<file path="src/rtl/dcache_wt.sv">
// Direct-mapped write-through data cache, one 32-bit word per line.
// Ports: cpu_* from MEM stage, mem_* req/ack memory port, hit/miss counters.
module dcache_wt #(
  parameter int IDX_W = 4,
  parameter int CNT_W = 16
) (
  input  logic             clock,
  input  logic             reset,
  input  logic             cpu_rd,
  input  logic             cpu_wr,
  input  logic [31:0]      cpu_addr,
  input  logic [31:0]      cpu_wdata,
  output logic [31:0]      cpu_rdata,
  output logic             cpu_stall,
  output logic             mem_req,
  output logic             mem_we,
  output logic [31:0]      mem_addr,
  output logic [31:0]      mem_wdata,
  input  logic [31:0]      mem_rdata,
  input  logic             mem_ack,
  output logic [CNT_W-1:0] hit_cnt,
  output logic [CNT_W-1:0] miss_cnt
);

  localparam int LINES = 1 << IDX_W;
  localparam int TAG_W = 30 - IDX_W;
  localparam logic [CNT_W-1:0] ONE = 1;

  typedef enum logic [1:0] {
    S_IDLE,
    S_RD_MISS,
    S_WR_THRU
  } state_t;

  state_t r_state;
  state_t w_next;

  logic [LINES-1:0] r_valid;
  logic [TAG_W-1:0] r_tag  [LINES];
  logic [31:0]      r_data [LINES];
  logic             r_done;
  logic             r_replay;

  logic [IDX_W-1:0] w_idx;
  logic [TAG_W-1:0] w_tag;
  logic             w_hit;
  logic             w_idle;
  logic             w_wr_go;
  logic             w_rd_hit;
  logic             w_rd_miss;
  logic             w_fill;
  logic             w_unused;

  assign w_idx    = cpu_addr[IDX_W+1:2];
  assign w_tag    = cpu_addr[31:IDX_W+2];
  assign w_unused = ^cpu_addr[1:0];
  assign w_hit    = r_valid[w_idx] && (r_tag[w_idx] == w_tag);
  assign w_idle   = (r_state == S_IDLE);

  // r_done masks the still-held store right after its ack
  assign w_wr_go   = cpu_wr & ~r_done;
  assign w_rd_hit  = cpu_rd & ~cpu_wr & w_hit;
  assign w_rd_miss = cpu_rd & ~cpu_wr & ~w_hit;

  // state is forced to IDLE by reset, so an aborted miss never fills
  assign w_fill = ~w_idle & mem_ack;

  assign cpu_stall = ~w_idle | w_wr_go | w_rd_miss;
  assign cpu_rdata = (w_idle && cpu_rd && w_hit) ? r_data[w_idx] : 32'h0;

  always_comb begin
    w_next = r_state;
    unique case (r_state)
      S_IDLE: begin
        if (w_wr_go)        w_next = S_WR_THRU;
        else if (w_rd_miss) w_next = S_RD_MISS;
      end
      S_RD_MISS: if (mem_ack) w_next = S_IDLE;
      S_WR_THRU: if (mem_ack) w_next = S_IDLE;
      default:   w_next = S_IDLE;
    endcase
  end

  always_ff @(posedge clock or negedge reset) begin
    if (!reset) begin
      r_state   <= S_IDLE;
      r_valid   <= '0;
      r_done    <= 1'b0;
      r_replay  <= 1'b0;
      mem_req   <= 1'b0;
      mem_we    <= 1'b0;
      mem_addr  <= 32'h0;
      mem_wdata <= 32'h0;
      hit_cnt   <= '0;
      miss_cnt  <= '0;
    end else begin
      r_state  <= w_next;
      r_done   <= (r_state == S_WR_THRU) & mem_ack;
      r_replay <= (r_state == S_RD_MISS) & mem_ack;
      if (w_idle && w_wr_go) begin
        mem_req   <= 1'b1;
        mem_we    <= 1'b1;
        mem_addr  <= {cpu_addr[31:2], 2'b00};
        mem_wdata <= cpu_wdata;
      end else if (w_idle && w_rd_miss) begin
        mem_req  <= 1'b1;
        mem_we   <= 1'b0;
        mem_addr <= {cpu_addr[31:2], 2'b00};
      end else if (w_fill) begin
        mem_req <= 1'b0;
        mem_we  <= 1'b0;
      end
      if (w_fill) r_valid[w_idx] <= 1'b1;
      // the replayed access after a fill is not a new hit
      if (w_idle && w_rd_hit && !r_replay && hit_cnt != '1)
        hit_cnt <= hit_cnt + ONE;
      if (w_idle && w_rd_miss && miss_cnt != '1)
        miss_cnt <= miss_cnt + ONE;
    end
  end

  always_ff @(posedge clock) begin
    if (w_fill) begin
      r_tag[w_idx]  <= w_tag;
      r_data[w_idx] <= (r_state == S_WR_THRU) ? cpu_wdata : mem_rdata;
    end
  end

endmodule

</file>
<file path="config.mk">
export PLATFORM = ihp-sg13g2
export DESIGN_NAME = dcache_wt
export DESIGN_NICKNAME = d
export VERILOG_FILES = /design/src/rtl/dcache_wt.sv
export SDC_FILE = /design/constraint.sdc
export NUM_CORES = 1
export LEC_CHECK = 0
export BUFFER_PORTS_ARGS = -buffer_cell sg13g2_buf_2
export CELL_PAD_IN_SITES_DETAIL_PLACEMENT = 1
export CELL_PAD_IN_SITES_GLOBAL_PLACEMENT = 2
export CORE_ASPECT_RATIO = 1.1
export CORE_MARGIN = 30
export CORE_UTILIZATION = 35
export CTS_CLUSTER_DIAMETER = 80
export DETAILED_ROUTE_END_ITERATION = 12
export HOLD_SLACK_MARGIN = 0.15
export PLACE_DENSITY_LB_ADDON = 0.15
export SYNTH_ARGS = -nofsm -noshare
export SYNTH_HDL_FRONTEND = slang
export SYNTH_SLANG_ARGS = --single-unit
</file>
<file path="constraint.sdc">
create_clock -name clock -period 2.8 [get_ports clock]
set_input_delay 0.28 -clock clock [delete_from_list [all_inputs] [get_ports clock]]
set_output_delay 0.28 -clock clock [all_outputs]
set_load 0.005 [all_outputs]
</file>
* Yosys cells after proc, flatten, opt, wreduce, memory -nomap -nowiden
Memory sizes are Yosys's and may differ from the RTL's.
Cells that the tools add are included.
W data, S select, Z words.
** Storage, ports and cells
- Flip-flop bits (word level) :: 118
- RAM bits :: 928
- Input bits :: 101
- Logic and storage cells :: 72
- Memories kept :: 2
** Memories
- r_data :: depth 16, width 32, read ports 1, clocked after memory_dff 0, wr ports 1, RTL line 40 : logic [31:0] r_data [LINES];
- r_tag :: depth 16, width 26, read ports 1, clocked after memory_dff 0, wr ports 1, RTL line 39 : logic [TAG_W-1:0] r_tag [LINES];
** Cells by class
- Add/sub/neg operators :: 2
- Order comparisons :: 2
- Eq/ne operators :: 7
- Muxes and demuxes :: 19
- Bitwise operators :: 14
- Reduce and logical (&&, ||, !) cells :: 16
** Operators by type and width (number)
- $mux W32 :: 4
- $add A16 B1 Y16 const B :: 2
- $ne A16 B16 Y1 const B :: 2
- $eq A26 B26 Y1 :: 1
- $or A16 B16 Y16 :: 1
- $logic_and A1 B1 Y1 :: 10
- $mux W1 :: 9
- $and A1 B1 Y1 :: 7
- $mux W2 :: 3
- $lt A4 B5 Y1 const B :: 1
- $bmux W1 S4 :: 1
- $demux W1 S4 :: 1
- $ge A4 B1 Y1 const B :: 1
- $not A1 Y1 :: 4
- $pmux W2 S2 :: 1
- $ne A3 B1 Y1 const B :: 1
- $reduce_bool A3 Y1 :: 1
- $eq A2 B1 Y1 const B :: 1
- $eq A2 B2 Y1 const B :: 1
- $logic_not A2 Y1 :: 1
- $ne A2 B1 Y1 const B :: 1
- $or A1 B1 Y1 :: 2
- $reduce_and A2 Y1 :: 1
- $reduce_bool A2 Y1 :: 1
- other kinds (2) :: 2

* Depth between registers and ports, before layout
Gate-level depths: netlist of the first run.
- Word-level depth :: 8
- Depth in mapped cells :: 16
- Gate-level depth less buffers :: 9

* Worst setup path before layout of the first run
No wires, ideal clock.
- Path type :: input-to-output
- Start point :: input port cpu_addr[3]
- End point :: output port cpu_rdata[10]
- Arrival time :: 1903 ps
- Data required time :: 2520 ps
- Slack :: 617 ps
- Stages on the path :: 13
- Path buffers :: 5
- Cells stage by stage :: buf_4 > buf_4 > buf_4 > mux4_1 > xor2_1 > nor4_1 > a22oi_1 > nor4_1 > nand4_1 > or2_1 > buf_2 > buf_2 > nor2b_1
** On the way
- Longest elaborated chain between the ends :: 5
** RTL lines
- start, declared :: RTL line 11 : input logic [31:0] cpu_addr,
- $mem_v2 Z16 W26 / $bmux W1 S4 (equally long branches)
- $eq A26 B26 Y1 / $mux W1 (equally long branches) :: RTL line 57 : assign w_hit = r_valid[w_idx] && (r_tag[w_idx] == w_tag);
- $logic_and A1 B1 Y1 :: RTL line 57
- $logic_and A1 B1 Y1 :: RTL line 69 : assign cpu_rdata = (w_idle && cpu_rd && w_hit) ? r_data[w_idx] : 32'h0;
- $mux W32 * :: RTL line 69
- end, declared :: RTL line 13 : output logic [31:0] cpu_rdata,
Every way passes the cells marked *; elsewhere a longest branch is shown, timed or not. The select of a mux whose other input is x is not followed.

* Worst setup path after layout of the first run
- Start point :: input port cpu_addr[5]
- End point :: output port cpu_rdata[17]
The elaborated chain is that of the path after synthesis.

==> results of run 1 <==
[metrics by stage]
step	TNS (ns)	hold WS, ns	cell area [um2]	setup slack, ns
2_1_floorplan	0	0.274	95200	0.617
3_3_place_gp	-14.98	0.283	99400	-0.319
3_5_place_dp	-14.90	0.288	99400	-0.347
4_1_cts	-0.531	0.153	110000	-0.0538
5_1_grt	-4.38	0.165	110000	-0.155
6_report	0	0.274	110000	0.0338
[cell families after synthesis]
group / share of synthesized area (%)
buffers and inverters: 4.75
other: 0.0164
flip-flops: 57.8
AO/OA/AOI/OAI: 6.22
multiplexers: 22.7
AND/OR/NAND/NOR: 7.66
XOR/XNOR: 0.902
[cells in the final DEF, fill, tap and decap left out, types with 38 or more instances in the layout]
cell type and instances:
and2_1 42, a21oi_1 556, buf_16 203, dfrbpq_1 1034, mux4_1 247, buf_2 321
nor2_1 545, buf_1 485, mux2_1 584, dlygate4sd3_1 83, tiehi 928, buf_8 52
inv_1 38
[worst max-delay path, stage by stage]
cell     delay [ns]
buf_2          0.10
buf_16         0.10
buf_4          0.13
buf_4          0.15
mux4_1         0.25
mux2_1         0.13
xnor2_1        0.17
buf_2          0.14
a22oi_1        0.14
nor4_2         0.13
nand4_1        0.17
or2_1          0.16
buf_8          0.11
buf_16         0.09
buf_16         0.08
nor2b_1        0.05
buf_2          0.08
[per-layer routing]
layer | track usage [%] | vias to the layer above | share of wire, %
Metal2 | 19.9 | 15185 | 54
Metal5 | 0 | - | 0
Metal3 | 13.8 | 157 | 45
Metal1 | - | 17042 | -
Metal4 | 0.0599 | 0 | 0.60
[path summary, 6_finish.rpt]
| kind | from | end | depth (start not counted) |
|---|---|---|---|
| worst max-delay path | cpu_addr[5] | cpu_rdata[17] | 17 |
| worst min-delay path | mem_rdata[29] | r_data[0][29] | 4 |
| worst max register to register | r_tag[7][1] | hit_cnt[14] | 19 |
| worst min register to register | hit_cnt[12] | hit_cnt[12] | 1 |
| max in group asynchronous | reset | mem_wdata[13] | 4 |
| min in group asynchronous | reset | miss_cnt[2] | 2 |
[timing repair]
| item | in CTS | in global routing |
|---|---|---|
| cloned | 0 | 0 |
| pin swaps | 11 | 8 |
| setup buffers | 19 | 3 |
| gates resized for setup | 50 | 40 |
| setup endpoints to repair | 33 | 54 |
| endpoints found under the hold margin | 229 | 4 |
| hold buffers | 80 | 3 |
[state kept, by name, indices dropped and copies added, names as in the netlist, 2 cells and up]
name / cells
hit_cnt: 16
mem_addr: 30
mem_wdata: 32
miss_cnt: 16
r_data: 512
r_state: 2
r_tag: 416
r_valid: 16
[power by group]
| group | internal, W | switching, W | total (W) |
|---|---|---|---|
| Combinational | 0.00561 | 0.00425 | 0.00986 |
| Sequential | 0.0296 | 0.00244 | 0.0320 |
| Clock | 0.00994 | 0.00490 | 0.0149 |
| Total | 0.0451 | 0.0116 | 0.0567 |
[layout make-up]
cell class / count / area, um2
Fill cell: 15817 / 142000
Sequential cell: 1044 / 51200
Multi-Input combinational cell: 2318 / 33300
Timing Repair Buffer: 986 / 10000
Clock buffer: 191 / 8660
Tie cell: 930 / 6750
Inverter: 34 / 191
Clock inverter: 12 / 74.4
Antenna cell: 2 / 10.9
==> metrics.csv, run 1 <==
metric;value;unit
status;complete, but fails checks;
failing checks;fanout limit;
DRT Metal2 WL;111;mm
cell taking the most area after synthesis;dfrbpq_1;
Setup-failing EPs final;0;
Setup CP Type;in -> out;
first-pass GRT wire length;297;mm
Layout Cells excl Fill;5517;
largest net degree at the start of global routing;17;
Placeable Area;252000;um2
Pwr Total;0.0567;W
Clock transition at path regs;0.02;ns
global-route usage over all layers;8.30;%
io pins;232;
WL final;206;mm
Die Wd;539;um
vias in the first global route;35960;
share of the synthesized area in the top cell type;57.8;%
synthesis-to-finish area growth;24.5;%
IO buf count;227;
clock skew;0.0180;ns
Mapped Area;88500;um2
Syn Inst Count;3828;
worst-margin pin slew;0.642;ns
CTS tree;built;
synthesis warning total;1;
nets;5598;
share of cells above drive strength 1;12.3;%
Num CTS Buffers;183;
PwrDens;515;nW/um2
dpl cells;5213;
Critical Path RT;2.52;ns
site row count;139;
post-route ant nets;0;
flops & latches, synth;1044;
synth top area cells;dfrbpq_1 (58%), mux2_1 (12%), mux4_1 (11%);
HP Class;in -> reg;
Vert. Die Dim;587;um
H-Tree Depth;5;
clock buffer depth;4;
post-synth cell types;38;
CP Launch Type;primary input;
die area;317000;um2
Leakage;9210;nW
number of antenna violations at the first check in global routing;1;
syn_area_per_cell;23.1;um2
most instantiated cells after synthesis;dfrbpq_1 (1044), mux2_1 (586), a21oi_1 (557);
max-fanout violation count;1;
minimum clock period;2.77;ns
WL/cell;37.3;um
Arrival @ worst endpoint;2.49;ns
DRT Pass-1 Iters;5;
Root Buffer;buf_16;
Final Hold Fails;0;
Peak Freq;362;MHz
Crit Path Max Fanout;8;
Metal4 wire length;1.23;mm
HPWL after detailed placement;156;mm
residual DRC count;0;
Core Util, Final;43.8;%
count leader, synth;dfrbpq_1;
MaxCap Viol Count;0;
Metal3 routed WL;93.2;mm
max-slew violations;0;
total grt overflow;0;
initial core utilization;35.2;%
Tap Cells;0;
period utilization;98.8;%
drt via density;5.87;
Main synth FF type;dfrbpq_1;
Vias;32384;
DRT iter0 DRCs;1212;
Max-slew headroom;74.4;%
GP Congestion;0.495;
clock latency on the worst-skew pair;0.43;ns
unrepaired setup endpoints after global routing;yes;
Seq/Total Area, Yosys;57.8;%
clk sinks;1044;
Worst setup EP type;output port;
r2r setup slk;0.19;ns
maximum VDD drop;0.0116;V
Note: power is estimated with default switching activity, not from simulation.
==> inputs of run 2 (changes only) <==
PLACE_DENSITY_LB_ADDON = 0.08   (was 0.15)
==> run 2 against run 1 <==
The run ends with fanout limit, setup timing unresolved. Worst setup slack lost 0.096 ns. Count of clock-buffer cells in the layout grew 3. Combinational power grew 0.9%. Largest power group unchanged. Global-route usage grew 0.19 points. First-iteration DRC count grew 5.6%. Design area grew 0.28%.
==> metrics.csv, run 2 (same netlist as run 1, synthesis figures left out) <==
metric;value;unit;change
status;complete, but fails checks;;unchanged
failing checks;fanout limit, setup timing;;was fanout limit
Peak Freq;349;MHz;was 362 MHz
drt via density;5.83;;was 5.87
synthesis-to-finish area growth;24.8;%;was 24.5%
residual DRC count;0;;unchanged
WL final;209;mm;was 206 mm
vias in the first global route;36147;;was 35960
Tap Cells;0;;unchanged
PwrDens;514;nW/um2;was 515 nW/um2
cells along the critical path;buf_4 > buf_8 > buf_2 > mux2_1 > mux4_1 > a22oi_1 > and4_1 > a22oi_1 > buf_1 > nor4_2 > buf_8 > nand4_1 > buf_1 > buf_1 > buf_1 > buf_1 > buf_1 > buf_1 > buf_1 > buf_1 > buf_2 > buf_8 > nor3_2 > mux2_1;;was buf_2 > buf_16 > buf_4 > buf_4 > mux4_1 > mux2_1 > xnor2_1 > buf_2 > a22oi_1 > nor4_2 > nand4_1 > or2_1 > buf_8 > buf_16 > buf_16 > nor2b_1 > buf_2
clock latency on the worst-skew pair;0.43;ns;about the same
final setup TNS;-0.474;ns;was 0 ns
clock skew;0.0129;ns;was 0.0180 ns
initial core utilization;35.2;%;unchanged
max-slew violations;0;;unchanged
nets;5622;;was 5598
CP Launch Type;primary input;;unchanged
clock buffer depth;4;;unchanged
Die Wd;539;um;unchanged
Placeable Area;252000;um2;unchanged
CTS tree;built;;unchanged
max-fanout violation count;1;;unchanged
Critical Path RT;3.11;ns;was 2.52 ns
HPWL after detailed placement;159;mm;was 156 mm
Largest register FFs;512;;unchanged
post-placement cell area;99800;um2;was 99400 um2
Worst Setup Slack, final;-0.0618;ns;was 0.0338 ns
post-route ant nets;0;;unchanged
Setup CP Type;in -> reg;;was in -> out
WL/cell;37.8;um;was 37.3 um
io pins;232;;unchanged
FILL cells;15846;;was 15817
GP Congestion;0.495;;about the same
leading cell type in the layout, fill and taps excluded;dfrbpq_1;;unchanged
global-route usage over all layers;8.49;%;was 8.30%
Leakage;9200;nW;was 9210 nW
IO buf count;227;;unchanged
Final Hold Fails;0;;unchanged
clk sinks;1044;;unchanged
MaxCap Viol Count;0;;unchanged
Worst setup EP type;flip-flop;;was output port
Setup-failing EPs final;25;;was 0
first-pass GRT wire length;302;mm;was 297 mm
total grt overflow;0;;unchanged
site row count;139;;unchanged
Max-slew headroom;77.4;%;was 74.4%
DRT Pass-1 Iters;5;;unchanged
H-Tree Depth;5;;unchanged
DRT Metal2 WL;114;mm;was 111 mm
period utilization;102;%;was 98.8%
Crit Path Max Fanout;7;;was 8
unrepaired setup endpoints after global routing;yes;;unchanged
Vert. Die Dim;587;um;unchanged
HP Class;in -> reg;;unchanged
largest net degree at the start of global routing;17;;unchanged
worst-margin pin slew;0.567;ns;was 0.642 ns
Arrival @ worst endpoint;3.17;ns;was 2.49 ns
DRT iter0 DRCs;1280;;was 1212
Reg with most FFs;r_data;;unchanged
most frequent cells in the layout;dfrbpq_1 (1042), tiehi (928), mux2_1 (585), a21oi_1 (554), nor2_1 (546);;was dfrbpq_1 (1034), tiehi (928), mux2_1 (584), a21oi_1 (556), nor2_1 (545)
Metal4 wire length;1.10;mm;was 1.23 mm
pre-CTS setup slack;-0.386;ns;was -0.347 ns
Final Instance Area;110000;um2;about the same
share of cells above drive strength 1;12.6;%;was 12.3%
number of antenna violations at the first check in global routing;3;;was 1
Num CTS Buffers;184;;was 183
minimum clock period;2.86;ns;was 2.77 ns
Metal3 routed WL;93.8;mm;was 93.2 mm
crit-path most repeated cell;buf_1;;
Crit-path slowest cell;nor4_2;;was mux4_1
largest registers;r_data (512), r_tag (416), mem_wdata (32);;unchanged
Clock transition at path regs;0.02;ns;about the same
Vias;32305;;was 32384
n_diodes;0;;was 2
Pwr Total;0.0568;W;was 0.0567 W
maximum VDD drop;0.0118;V;was 0.0116 V
die area;317000;um2;unchanged
Root Buffer;buf_16;;unchanged
Worst path max stage delay;0.34;ns;was 0.25 ns
## run 2: cell type report
cell class	instances	area (um2)	share of cell area (%)
Tie cell	930	6750	6.11
Clock inverter	12	87.1	0.0788
Multi-Input combinational cell	2318	33200	30.1
Inverter	34	191	0.172
Clock buffer	194	8760	7.93
Sequential cell	1044	51100	46.3
Timing Repair Buffer	1009	10300	9.32
## run 2: path summary, 6_finish.rpt
| check | startpoint | end | slack, ns | cells after the start |
|---|---|---|---|---|
| max | cpu_addr[2] | hit_cnt[14] | -0.06 | 24 |
| min | mem_rdata[18] | r_data[6][18] | 0.26 | 4 |
| max reg2reg | r_tag[3][10] | hit_cnt[14] | 0.02 | 21 |
| min reg2reg | hit_cnt[12] | hit_cnt[12] | 0.29 | 1 |
| max in group asynchronous | reset | mem_wdata[24] | 1.38 | 5 |
| min in group asynchronous | reset | r_state[0] | 0.59 | 2 |
## run 2: critical path: cells and delay by family
family / cells / cell delay [ns]
buffers and inverters: 15 / 1.32
and+or+nand+nor: 4 / 0.74
AOI/OAI and AO/OA: 2 / 0.21
muxes: 3 / 0.59
## run 2: layer usage
| metal | share of wire [%] | GRT usage [%] | up-vias |
|---|---|---|---|
| Metal5 | 0.022 | 0 | - |
| Metal1 | - | - | 17117 |
| Metal2 | 55 | 20.5 | 15048 |
| Metal4 | 0.52 | 0 | 2 |
| Metal3 | 45 | 14.0 | 138 |
## run 2: what timing repair did
action | in CTS | in global routing
endpoints found under the setup margin | 33 | 76
endpoints found under the hold margin | 180 | 0
setup buffers | 125 | 3
pin swaps | 20 | 15
gates resized for setup | 47 | 23
hold buffers | 79 | 0
## run 2: through the flow
step	std cells	util [%]	hold WS (ns)
floorplan	4756	-	0.274
global placement	5236	39.6	0.280
detailed placement	5236	39.6	0.284
CTS	5545	43.9	0.158
global route	5541	43.9	0.166
finish	5541	43.9	0.262
## run 2: power by group
part	total, W	switching (W)	internal, W
clock	0.0149	0.00489	0.0100
sequential	0.0319	0.00238	0.0295
combinational	0.00995	0.00433	0.00562
==> inputs of run 3 (changes only) <==
ABC_AREA = 1   (was not set)
==> run 3 against run 2 <==
Combinational power decreased by 9.0%. Count of clock-buffer cells in the layout is 10 higher. Global-route usage is 0.63 points higher. Sequential share of layout area fell by 1.6 points. Largest cell class unchanged. Hold slack improved by 0.026 ns. The flow finishes with violations (fanout limit). Final cell count grew 22%. Largest power group unchanged.
==> metrics.csv, run 3 <==
metric;value;unit;change
post-route ant nets;0;;unchanged
maximum VDD drop;0.0137;V;was 0.0118 V
Die Wd;547;um;was 539 um
vias in the first global route;42075;;was 36147
io pins;232;;unchanged
Reg with most FFs;r_data;;unchanged
Peak Freq;367;MHz;was 349 MHz
most frequent cells in the layout;dfrbpq_1 (1044), tiehi (928), buf_1 (594), nor2_1 (581), nand2_1 (568);;was dfrbpq_1 (1042), tiehi (928), mux2_1 (585), a21oi_1 (554), nor2_1 (546)
drt via density;5.67;;was 5.83
clock latency on the worst-skew pair;0.43;ns;about the same
crit-path most repeated cell;buf_1;;unchanged
unrepaired setup endpoints after global routing;yes;;unchanged
nets;6850;;was 5622
MaxCap Viol Count;0;;unchanged
largest registers;r_data (512), r_tag (416), mem_wdata (32);;unchanged
share of the synthesized area in the top cell type;56.0;%;was 57.8%
GP Congestion;0.495;;about the same
flops & latches, synth;1044;;unchanged
die area;326000;um2;was 317000 um2
synth top area cells;dfrbpq_1 (56%), mux2_1 (10%), a21oi_1 (5.3%);;was dfrbpq_1 (58%), mux2_1 (12%), mux4_1 (11%)
leading cell type in the layout, fill and taps excluded;dfrbpq_1;;unchanged
Critical Path RT;2.52;ns;was 3.11 ns
DRT Pass-1 Iters;5;;unchanged
largest net degree at the start of global routing;17;;unchanged
Num CTS Buffers;187;;was 184
WL/cell;34.4;um;was 37.8 um
Arrival @ worst endpoint;2.44;ns;was 3.17 ns
total grt overflow;0;;unchanged
max-fanout violation count;1;;unchanged
Comb pwr share;16.1;%;was 17.5%
count leader, synth;dfrbpq_1;;unchanged
PwrDens;490;nW/um2;was 514 nW/um2
max-slew violations;0;;unchanged
site row count;141;;was 139
clk sinks;1044;;unchanged
Leakage;9280;nW;was 9200 nW
synthesis warning total;1;;unchanged
Setup-failing EPs final;0;;was 25
Crit-path slowest cell;nor2_2;;was nor4_2
initial core utilization;35.2;%;about the same
Seq/Total Area, Yosys;56.0;%;was 57.8%
failing checks;fanout limit;;was fanout limit, setup timing
Clock transition at path regs;0.02;ns;about the same
Worst setup EP type;output port;;was flip-flop
Root Buffer;buf_16;;unchanged
n_diodes;0;;unchanged
Largest register FFs;512;;unchanged
syn_area_per_cell;18.4;um2;was 23.1 um2
period utilization;97.2;%;was 102%
Tap Cells;0;;unchanged
worst-margin pin slew;0.956;ns;was 0.567 ns
final setup TNS;0;ns;was -0.474 ns
Core Util, Final;44.1;%;was 43.9%
CP Launch Type;primary input;;unchanged
part of the power in registers;56.0;%;was 56.2%
IO buf count;227;;unchanged
Syn Inst Count;4969;;was 3828
share of cells above drive strength 1;17.4;%;was 12.6%
Placeable Area;259000;um2;was 252000 um2
Worst path max stage delay;0.16;ns;was 0.34 ns
first-pass GRT wire length;338;mm;was 302 mm
DRT iter0 DRCs;1457;;was 1280
HP Class;reg -> reg;;was in -> reg
status;complete, but fails checks;;unchanged
minimum clock period;2.72;ns;was 2.86 ns
clock skew;0.0141;ns;was 0.0129 ns
clock buffer depth;4;;unchanged
residual DRC count;0;;unchanged
CTS tree;built;;unchanged
Crit Path Max Fanout;8;;was 7
cell taking the most area after synthesis;dfrbpq_1;;unchanged
post-synth cell types;36;;was 38
Mapped Area;91300;um2;was 88500 um2
Setup CP Type;in -> out;;was in -> reg
global-route usage over all layers;9.13;%;was 8.49%
Max-slew headroom;61.9;%;was 77.4%
FILL cells;17239;;was 15846
H-Tree Depth;5;;unchanged
WL final;233;mm;was 209 mm
Psw;0.0120;W;was 0.0116 W
Vert. Die Dim;596;um;was 587 um
number of antenna violations at the first check in global routing;5;;was 3
Final Hold Fails;0;;unchanged
Vias;38419;;was 32305
Main synth FF type;dfrbpq_1;;unchanged
Internal Power;0.0440;W;was 0.0452 W
Clk pwr share;27.9;%;was 26.3%
synthesis-to-finish area growth;25.2;%;was 24.8%
HPWL after detailed placement;177;mm;was 159 mm
most instantiated cells after synthesis;dfrbpq_1 (1044), nor2_1 (641), nand2_1 (594);;was dfrbpq_1 (1044), mux2_1 (586), a21oi_1 (557)
switch share;21.4;%;was 20.4%
[run 3: cell count changes after synthesis, moves of 64 or more]
cell,change
o21ai_1,+91
nor2_2,+110
a22oi_1,+244
nand2_2,+260
nand2_1,+562
nor2_1,+95
mux4_1,-247
nand3_1,+156
inv_1,+64
mux2_1,-74
[run 3: metrics by stage]
| step | area, um2 | std cells | total power, W | hold slack (ns) | setup WS (ns) |
|---|---|---|---|---|---|
| after global placement | 102000 | 6429 | 0.0401 | 0.278 | -0.255 |
| after detailed placement | 102000 | 6434 | 0.0404 | 0.282 | -0.463 |
| final | 114000 | 6778 | 0.0561 | 0.288 | 0.0782 |
| after global routing | 114000 | 6778 | 0.0585 | 0.180 | -0.185 |
| after floorplan | 98100 | 5897 | 0.0371 | 0.272 | 0.747 |
| after CTS | 113000 | 6747 | 0.0563 | 0.164 | -0.0367 |
[run 3: cells by family (layout without fill, tap and decap cells)]
| family | after synthesis | after routing | share of synthesized area (%) |
|---|---|---|---|
| and+or+nand+nor | 1897 | 1897 | 17.3 |
| buffers and inverters | 575 | 1456 | 6.45 |
| AOI/OAI and AO/OA | 904 | 904 | 9.50 |
| DFF | 1044 | 1044 | 56.0 |
| xor gates and xnor gates | 35 | 35 | 0.556 |
| other | 2 | 930 | 0.0159 |
| muxes | 512 | 512 | 10.2 |
[run 3: routing by layer]
metal,vias up,global-route usage [%],routed length (um)
Metal1,20184,-,-
Metal2,17951,22.1,128000
Metal3,278,14.9,103000
Metal4,6,0.0924,2410
Metal5,-,0,86
[run 3: cell type report]
class | instances | area, um2 | area share (%)
clock buffers | 204 | 9170 | 8.02
tie cells | 930 | 6750 | 5.90
multi-input cells | 3348 | 34700 | 30.3
flip-flops and latches | 1044 | 51100 | 44.7
clock inverters | 14 | 99.8 | 0.0873
inverters | 105 | 633 | 0.554
repair buffers | 1133 | 11900 | 10.4
[run 3: critical path, delay by kind of cell]
| family | cells | cell delay (ns) |
|---|---|---|
| and+or+nand+nor | 15 | 1.08 |
| buffers and inverters | 14 | 1.05 |
[run 3: timing repair]
| item | CTS | global route |
|---|---|---|
| gates resized for setup | 92 | 93 |
| pin swaps | 32 | 55 |
| hold buffers | 73 | 0 |
| setup buffers | 22 | 34 |
| setup endpoints to repair | 33 | 33 |
| hold endpoints to repair | 121 | 0 |
[run 3: path summary, 6_finish.rpt]
kind	startpoint	end	slack (ns)	cells past startpoint
setup / recovery	cpu_addr[2]	cpu_stall	0.08	29
hold / removal	mem_wdata[19]	mem_wdata[19]	0.29	2
setup reg to reg	r_tag[11][1]	miss_cnt[6]	0.53	23
hold reg to reg	mem_wdata[19]	mem_wdata[19]	0.29	2
max in group asynchronous	reset	mem_addr[26]	1.51	5
min in group asynchronous	reset	mem_wdata[1]	0.63	3
[run 3: power by group through the flow]
stage          registers [W]  logic, W  clock network, W
6_report              0.0314   0.00905            0.0156
5_1_grt               0.0319    0.0103            0.0164
4_1_cts               0.0314   0.00910            0.0158
3_5_place_dp          0.0316   0.00887                 0
3_3_place_gp          0.0314   0.00866                 0
2_1_floorplan         0.0309   0.00620                 0
